--- config.mk ---
export PLATFORM = ihp-sg13g2
export DESIGN_NAME = piso_shift_tx_flat
export DESIGN_NICKNAME = d
export VERILOG_FILES = /design/src/rtl/piso_shift_tx_if.sv /design/src/rtl/piso_shift_tx.sv /design/src/flat_wrapper.sv
export SDC_FILE = /design/constraint.sdc
export NUM_CORES = 1
export LEC_CHECK = 0
export ABC_AREA = 1
export ABC_CLOCK_PERIOD_IN_PS = 1300
export BUFFER_PORTS_ARGS = -buffer_cell sg13g2_buf_2
export CAP_MARGIN = 25
export CORE_AREA = 20 20 83 86
export CTS_CLUSTER_DIAMETER = 100
export DETAILED_ROUTE_END_ITERATION = 12
export DIE_AREA = 0 0 103 106
export GPL_TIMING_DRIVEN = 1
export PLACE_DENSITY = 0.52
export SETUP_SLACK_MARGIN = 0.4
export SKIP_LAST_GASP = 1
export SYNTH_ARGS = -nofsm -noshare
export SYNTH_HDL_FRONTEND = slang
export SYNTH_SLANG_ARGS = --single-unit
--- constraint.sdc ---
create_clock -name clock -period 1.3 [get_ports clock]
set_clock_uncertainty 0.15 [all_clocks]
set_input_delay 0.26 -clock clock [delete_from_list [all_inputs] [get_ports clock]]
set_output_delay 0.26 -clock clock [all_outputs]
set_load 0.005 [all_outputs]
--- src/rtl/piso_shift_tx_if.sv ---
// Load handshake and serial output bundle for piso_shift_tx.
// master = word producer / serial consumer, slave = the transmitter.
interface piso_shift_tx_if #(
   parameter int unsigned WIDTH = 8
);
   logic             load_valid;
   logic [WIDTH-1:0] load_data;
   logic             load_ready;
   logic             sout;
   logic             sout_valid;
   logic             busy;
   logic             done;

   modport master (
      output load_valid, load_data,
      input  load_ready, sout, sout_valid, busy, done
   );

   modport slave (
      input  load_valid, load_data,
      output load_ready, sout, sout_valid, busy, done
   );
endinterface

--- src/rtl/piso_shift_tx.sv ---
// Parallel-in/serial-out transmitter, MSB first, with zero-gap back-to-back frames.
// Optional even-parity trailer bit enabled by defining PISO_SHIFT_TX_PARITY_EN.
module piso_shift_tx #(
   parameter int unsigned WIDTH      = 8,
   parameter logic        IDLE_LEVEL = 1'b0
) (
   input  logic          clock,
   input  logic          rst_n,
   piso_shift_tx_if.slave bus
);
   localparam int unsigned   CW   = (WIDTH > 1) ? $clog2(WIDTH) : 1;
   localparam logic [CW-1:0] LAST = CW'(WIDTH - 1);

`ifdef PISO_SHIFT_TX_PARITY_EN
   typedef enum logic [1:0] {IDLE, SHIFT, PARITY} state_e;
   logic par_q;
`else
   typedef enum logic {IDLE, SHIFT} state_e;
`endif

   state_e           state_q;
   logic [WIDTH-1:0] shreg_q;
   logic [CW-1:0]    cnt_q;
   logic             done_q;
   logic             last_bit;
   logic             ready;
   logic             accept;
   logic             sout_c;
   logic             valid_c;

   always_comb begin
      last_bit = (state_q == SHIFT) && (cnt_q == LAST);
`ifdef PISO_SHIFT_TX_PARITY_EN
      ready    = (state_q == IDLE) || (state_q == PARITY);
`else
      ready    = (state_q == IDLE) || last_bit;
`endif
      accept   = bus.load_valid && ready;
   end

   always_comb begin
      sout_c  = IDLE_LEVEL;
      valid_c = 1'b0;
      case (state_q)
         SHIFT: begin
            sout_c  = shreg_q[WIDTH-1];
            valid_c = 1'b1;
         end
`ifdef PISO_SHIFT_TX_PARITY_EN
         PARITY: begin
            sout_c  = par_q;
            valid_c = 1'b1;
         end
`endif
         default: ;
      endcase
   end

   // A reload on the frame's exit edge overrides the shift and keeps state in SHIFT.
   always_ff @(posedge clock or negedge rst_n) begin
      if (!rst_n) begin
         state_q <= IDLE;
         shreg_q <= '0;
         cnt_q   <= '0;
         done_q  <= 1'b0;
`ifdef PISO_SHIFT_TX_PARITY_EN
         par_q   <= 1'b0;
`endif
      end else begin
         done_q <= 1'b0;
         case (state_q)
            IDLE: begin
               if (accept) begin
                  shreg_q <= bus.load_data;
                  cnt_q   <= '0;
                  state_q <= SHIFT;
`ifdef PISO_SHIFT_TX_PARITY_EN
                  par_q   <= ^bus.load_data;
`endif
               end
            end
            SHIFT: begin
               shreg_q <= shreg_q << 1;
               if (!last_bit) begin
                  cnt_q <= cnt_q + CW'(1);
               end else begin
                  cnt_q <= '0;
`ifdef PISO_SHIFT_TX_PARITY_EN
                  state_q <= PARITY;
`else
                  done_q <= 1'b1;
                  if (accept) begin
                     shreg_q <= bus.load_data;
                  end else begin
                     state_q <= IDLE;
                  end
`endif
               end
            end
`ifdef PISO_SHIFT_TX_PARITY_EN
            PARITY: begin
               done_q <= 1'b1;
               cnt_q  <= '0;
               if (accept) begin
                  shreg_q <= bus.load_data;
                  par_q   <= ^bus.load_data;
                  state_q <= SHIFT;
               end else begin
                  state_q <= IDLE;
               end
            end
`endif
            default: state_q <= IDLE;
         endcase
      end
   end

   assign bus.load_ready = ready;
   assign bus.sout       = sout_c;
   assign bus.sout_valid = valid_c;
   assign bus.busy       = (state_q != IDLE);
   assign bus.done       = done_q;
endmodule

--- src/flat_wrapper.sv ---
// flat-port wrapper written by rule: the top's interface ports become plain ports
module piso_shift_tx_flat 
#(
   parameter int unsigned WIDTH      = 8,
   parameter logic        IDLE_LEVEL = 1'b0
)
  (clock, rst_n, bus_load_valid, bus_load_data, bus_load_ready, bus_sout, bus_sout_valid, bus_busy, bus_done);
  piso_shift_tx_if #(.WIDTH(WIDTH)) bus_i ();
  input  logic clock;
  input  logic rst_n;
  input wire logic [$bits(bus_i.load_valid)-1:0] bus_load_valid;
  input wire logic [$bits(bus_i.load_data)-1:0] bus_load_data;
  output wire logic [$bits(bus_i.load_ready)-1:0] bus_load_ready;
  output wire logic [$bits(bus_i.sout)-1:0] bus_sout;
  output wire logic [$bits(bus_i.sout_valid)-1:0] bus_sout_valid;
  output wire logic [$bits(bus_i.busy)-1:0] bus_busy;
  output wire logic [$bits(bus_i.done)-1:0] bus_done;
  assign bus_i.load_valid = bus_load_valid;
  assign bus_i.load_data = bus_load_data;
  assign bus_load_ready = bus_i.load_ready;
  assign bus_sout = bus_i.sout;
  assign bus_sout_valid = bus_i.sout_valid;
  assign bus_busy = bus_i.busy;
  assign bus_done = bus_i.done;
  piso_shift_tx #(.WIDTH(WIDTH), .IDLE_LEVEL(IDLE_LEVEL)) u_core (.clock(clock), .rst_n(rst_n), .bus(bus_i));
endmodule
==> results.ini, run 1 <==
[synthesis]
synth-warning-count = 1
syn_nets = 99
netlist_area_mm2 = 0.00122
avgSynthCellArea_um2 = 13.8
synth_comb_area_leader = simple AND/OR/NAND/NOR gates
synth_compound_area_share_pct = 3.87
synth-seq-cells = 13
synthMuxAreaShare_pct = 0
synth_cell_types = 14
yosysSeqAreaShare_pct = 52.3
synth_xor_area_share_pct = 0
netlist_instances = 88
synthSimpleGateAreaFrac_pct = 32.8

[routing]
first_iter_violations = 45
wl_mm = 2.72
routed-wl-metal3_mm = 1.17
ant_nets = 0
drc = 0
via_per_inst = 5.40
wl_metal2_mm = 1.49
via_count = 670
dr.pass1.iters = 4
dr_wl_metal4_um = 57
wl_per_cell_um = 21.9

[final_layout]
layout_common_cells = nand3_1, buf_2, inv_1
diodes = 0
drive_gt1_share_pct = 31.5
final_core_util_pct = 42.7
fin_nets = 136
syn2layout_area_growth_pct = 32.3
n_fill_cell = 250

[sta]
fin_crit_ns = 1.05
rsz0062_at_grt = true
drv_slew = 0
relSlewSlack_pct = 95.1
drv_fanout = 0
fin_ws_ns = 0.250
hold_violations = 0
max_clock_freq_ghz = 0.953
worst_pin_slew_ns = 0.124
setup-tns-final_ns = 0
fin_crit_sh_pct = 80.7
setup_viol = 0

[power_and_ir_drop]
peakVddDrop_uv = 8190
leakage_nw = 141
powerDensity_mw_per_mm2 = 998
finalPower_mw = 1.61

[die]
die_area_mm2 = 0.0109
die_w_um = 103
die_y_um = 106
core_mm2 = 0.00377
num_rows = 16
start_util_pct = 32.3
nWellTaps = 0
boundaryPins = 16

[worst_hold_path]
hold_path_class = primary input to register
hold_path_depth = 3
hold_end = u_core.shreg_q[0]
hp-start = bus_load_data[0]

[place]
portBuffers = 15
gp_congestion = 0.501
place_ws_ns = 0.224
dpl.hpwl_mm = 1.88

[setup_path]
endpoint_kind = output port
reg2reg_from = u_core.cnt_q[1]
startpoint = u_core.cnt_q[1]
rr_worst_depth = 6
r2r_end = u_core.shreg_q[3]
crit_buf_inv = 1
worstPathRequired_ns = 0.89
crit_family = flip-flops
cpPeakStageDelay_ns = 0.21
cp_cell_sequence = nand3_1 -> nand2_2 -> buf_2
path_class = register to output port
crit_fanout = 2
cp-start-kind = register
arrival_ns = 0.64
slowest_stage = dfrbpq_2
rrSetupSlack_ns = 0.25

[job]
max_cap_violations = 0

[global_route]
grt_remaining_overflow = 0
grt_pass1_wl_mm = 4.36
track_usage_pct = 3.71
grt_max_degree = 9
grt_pass1_vias = 681
antenna_found_initial = 0

[clocking]
cts_tree = done
cts.clk_slew.worst_paths_ns = 0.08
ctsHtreeMaxLevel = 1
clock_sinks = 13
cts_buffer_depth = 2
cts-hold-fix-buffers = 0
root_buffer = buf_2
clock_latency_ns = 0.17
numCtsBuffers = 3

[run_status]
status = complete, no violations

==> flip-flops by register name (all words and copies together) (netlist names) <==
| signal | flops |
|---|---|
| u_core.bus.busy | 1 |
| u_core.cnt_q | 3 |
| u_core.bus.done | 1 |
| u_core.shreg_q | 8 |
==> cell type report <==
| cell class | count | area [µm²] | area share [%] |
|---|---|---|---|
| Clock buffer | 3 | 27.2 | 1.69 |
| Clock inverter | 1 | 5.44 | 0.338 |
| Inverter | 19 | 105 | 6.53 |
| Multi-Input combinational cell | 53 | 466 | 28.9 |
| Sequential cell | 13 | 644 | 40.0 |
| Timing Repair Buffer | 35 | 363 | 22.5 |
==> logic make-up (layout without fill, tap and decap cells) <==
logic type	count (synthesis)	count (layout)
simple gates	48	48
flops	13	13
buf+inv	22	58
compound gates	5	5
==> report_power, final <==
group	internal (mW)	total, mW	switching [mW]
combinational	0.307	0.617	0.310
sequential	0.796	0.856	0.0594
clock	0.0489	0.134	0.0852
total	1.15	1.61	0.454
==> metal layers <==
metal,global-route usage (%),vias to the layer above,share of wire [%]
Metal5,0,-,0
Metal4,0,0,2.1
Metal3,5.79,13,43
Metal2,9.61,296,55
Metal1,-,361,-
==> worst min-delay path: stages <==
cell	delay, ns
buf_2	0.06
nand3_1	0.04
o21ai_1	0.05
==> how the worst max path moves through the flow <==
stage	end	cells past startpoint
floorplan	u_core.shreg_q[1]	4
global placement	u_core.cnt_q[2]	5
detailed placement	u_core.shreg_q[1]	6
CTS	bus_load_ready	3
global route	bus_load_ready	3
finish	bus_load_ready	3
==> cells in the mapped netlist <==
| master | n | area (µm²) |
|---|---|---|
| a21oi_1 | 1 | 9.07 |
| a22oi_1 | 1 | 10.8 |
| buf_1 | 2 | 14.5 |
| buf_4 | 1 | 14.5 |
| dfrbpq_1 | 13 | 637 |
| inv_1 | 18 | 98.0 |
| inv_2 | 1 | 7.26 |
| nand2_1 | 21 | 152 |
| nand3_1 | 23 | 209 |
| nand4_1 | 1 | 10.9 |
| nor2_1 | 1 | 7.26 |
| nor2_2 | 1 | 10.9 |
| nor2b_1 | 1 | 9.07 |
| o21ai_1 | 3 | 27.2 |
==> through the flow <==
stage | hold WS [ns] | instance area, µm² | instances
final | 0.114 | 1610 | 124
after global routing | 0.110 | 1610 | 124
after CTS | 0.108 | 1550 | 122
after detailed placement | 0.134 | 1380 | 107
after global placement | 0.135 | 1380 | 107
after floorplan | 0.121 | 1220 | 88
==> repair_timing <==
item,4_1_cts,5_1_grt
pin swaps,2,4
endpoints found under the setup margin,16,16
endpoints found under the hold margin,0,0
gates resized for setup,14,7
setup buffers,11,2
Note: power is estimated with default switching activity, not from simulation.
==> run 2, diff against run 1 <==
Settings changed: ABC_CLOCK_PERIOD_IN_PS 1300 to 1000.
Clock period 1.3 ns to 1 ns, I/O delays scaled along.
==> run 2 against run 1 <==
  * The flow now finishes with violations (setup timing)
  * Sequential power is 32% higher
  * Count of clock-buffer cells in the layout stayed put
  * First-iteration DRC count is 2.2% lower
  * Clock power is 26% higher
  * Worst hold slack worse by 0.066 ns
==> results.ini, run 2 (synthesis gave the netlist of run 1 again) <==
[clocking]
cts-hold-fix-buffers = 0
cts_tree = done
cts_buffer_depth = 2
ctsHtreeMaxLevel = 1
root_buffer = buf_2
cts.clk_slew.worst_paths_ns = 0.08
clock_sinks = 13
clock_latency_ns = 0.17
numCtsBuffers = 3

[power_and_ir_drop]
peakVddDrop_uv = 6820
leakage_nw = 139
clock_power_share_pct = 7.7
p_switching_mw = 0.581
sequentialPowerShare_pct = 51.3
finalPower_mw = 2.20
pwr-share-comb_pct = 41.0
switching_share_pct = 26.4
intPower_mw = 1.62
powerDensity_mw_per_mm2 = 1320

[routing]
via_count = 614
dr_wl_metal4_um = 9
wl_per_cell_um = 19.3
drc = 0
via_per_inst = 5.03
ant_nets = 0
routed-wl-metal3_um = 964
top_layer = Metal4
first_iter_violations = 44
wl_mm = 2.36
wl_metal2_mm = 1.38
dr.pass1.iters = 4

[final_layout]
multiInputGateArea_um2 = 461
largest-register = u_core.shreg_q
syn2layout_area_growth_pct = 36.2
reg.largest.list = u_core.shreg_q x8, u_core.cnt_q x3
regArea_um2 = 644
fin_nets = 134
layout_common_cells = nand3_1, buf_2, inv_1
diodes = 0
final_core_util_pct = 43.9
n_fill_cell = 251
layout_commonest_cell = nand3_1
largest_register_ff_count = 8
drive_gt1_share_pct = 33.6

[setup_path]
rr_worst_depth = 7
slowest_stage = dfrbpq_2
r2r_end = u_core.shreg_q[1]
arrival_ns = 0.68
cp-start-kind = register
reg2reg_from = u_core.cnt_q[2]
cp_cell_sequence = nand3_1 -> nand2_2 -> buf_2
crit_family = flip-flops
rrSetupSlack_ns = -0.01
crit_buf_inv = 1
endpoint_kind = output port
worstPathRequired_ns = 0.65
path_class = register to output port
cpPeakStageDelay_ns = 0.22
crit_fanout = 3

[run_status]
violations = setup timing
status = finished, violations left

[sta]
drv_slew = 0
fin_crit_sh_pct = 103
worst_pin_slew_ns = 0.167
fin_hold_ws_ns = 0.0486
rsz0062_at_grt = true
fin_crit_ns = 1.03
max_clock_freq_ghz = 0.975
hold_violations = 0
fin_ws_ns = -0.0259
setup_viol = 5
relSlewSlack_pct = 93.3
drv_fanout = 0

[die]
die_y_um = 106
start_util_pct = 32.3
die_w_um = 103
nWellTaps = 0
boundaryPins = 16
core_mm2 = 0.00377
die_area_mm2 = 0.0109
num_rows = 16

[place]
portBuffers = 15
gp_congestion = 0.488
place_ws_ns = 0.00700
dpl.hpwl_mm = 1.77

[worst_hold_path]
hp-start = bus_load_data[0]
hold_end = u_core.shreg_q[0]
hold_path_class = primary input to register
hold_path_depth = 3

[job]
max_cap_violations = 0

[global_route]
grt_max_degree = 9
grt_remaining_overflow = 0
track_usage_pct = 3.23
antenna_found_initial = 0
grt_pass1_vias = 653
grt_pass1_wl_mm = 3.85

run 2: worst min-delay path, cell delays in order:
cell and delay [ns]:
buf_2 0.06, nand3_1 0.05, o21ai_1 0.04
run 2: worst max path at each step:
stage / startpoint / endpoint / slack [ns] / cells after the start
after floorplan: bus_load_valid / u_core.shreg_q[1] / 0.12 / 4
after global placement: bus_load_valid / u_core.shreg_q[2] / 0.02 / 6
after detailed placement: bus_load_valid / u_core.shreg_q[6] / 0.007 / 6
after CTS: u_core.bus.busy / bus_load_ready / 0.01 / 3
after global routing: u_core.cnt_q[2] / u_core.shreg_q[2] / -0.08 / 7
final: u_core.cnt_q[2] / bus_load_ready / -0.03 / 3
run 2: what timing repair did:
item / 4_1_cts / 5_1_grt
pin swaps: 2 / 9
resized for setup: 7 / 7
setup endpoints to repair: 18 / 18
setup buffers: 9 / 1
run 2: power by group through the flow:
stage	Combinational (mW)	Clock (mW)	Sequential, mW
6_report	0.900	0.169	1.13
3_3_place_gp	0.615	0	1.15
5_1_grt	1.01	0.195	1.14
2_1_floorplan	0.440	0	1.14
4_1_cts	0.807	0.176	1.11
3_5_place_dp	0.616	0	1.16
run 2: layout make-up:
class                   count  area share (%)
flip-flops and latches     13            38.8
multi-input cells          53            27.8
repair buffers             33            24.7
inverters                  19            6.67
clock buffers               3            1.64
clock inverters             1           0.328
run 2: layer usage:
layer	up-vias	global-route usage, %
Metal4	0	0
Metal2	251	8.46
Metal5	-	0
Metal1	359	-
Metal3	4	4.97
run 2: metrics by stage:
step / std cells / area (µm²) / TNS [ns]
floorplan: 88 / 1260 / 0
global placement: 108 / 1430 / 0
detailed placement: 108 / 1430 / 0
CTS: 121 / 1600 / 0
global route: 122 / 1660 / -0.643
finish: 122 / 1660 / -0.0555
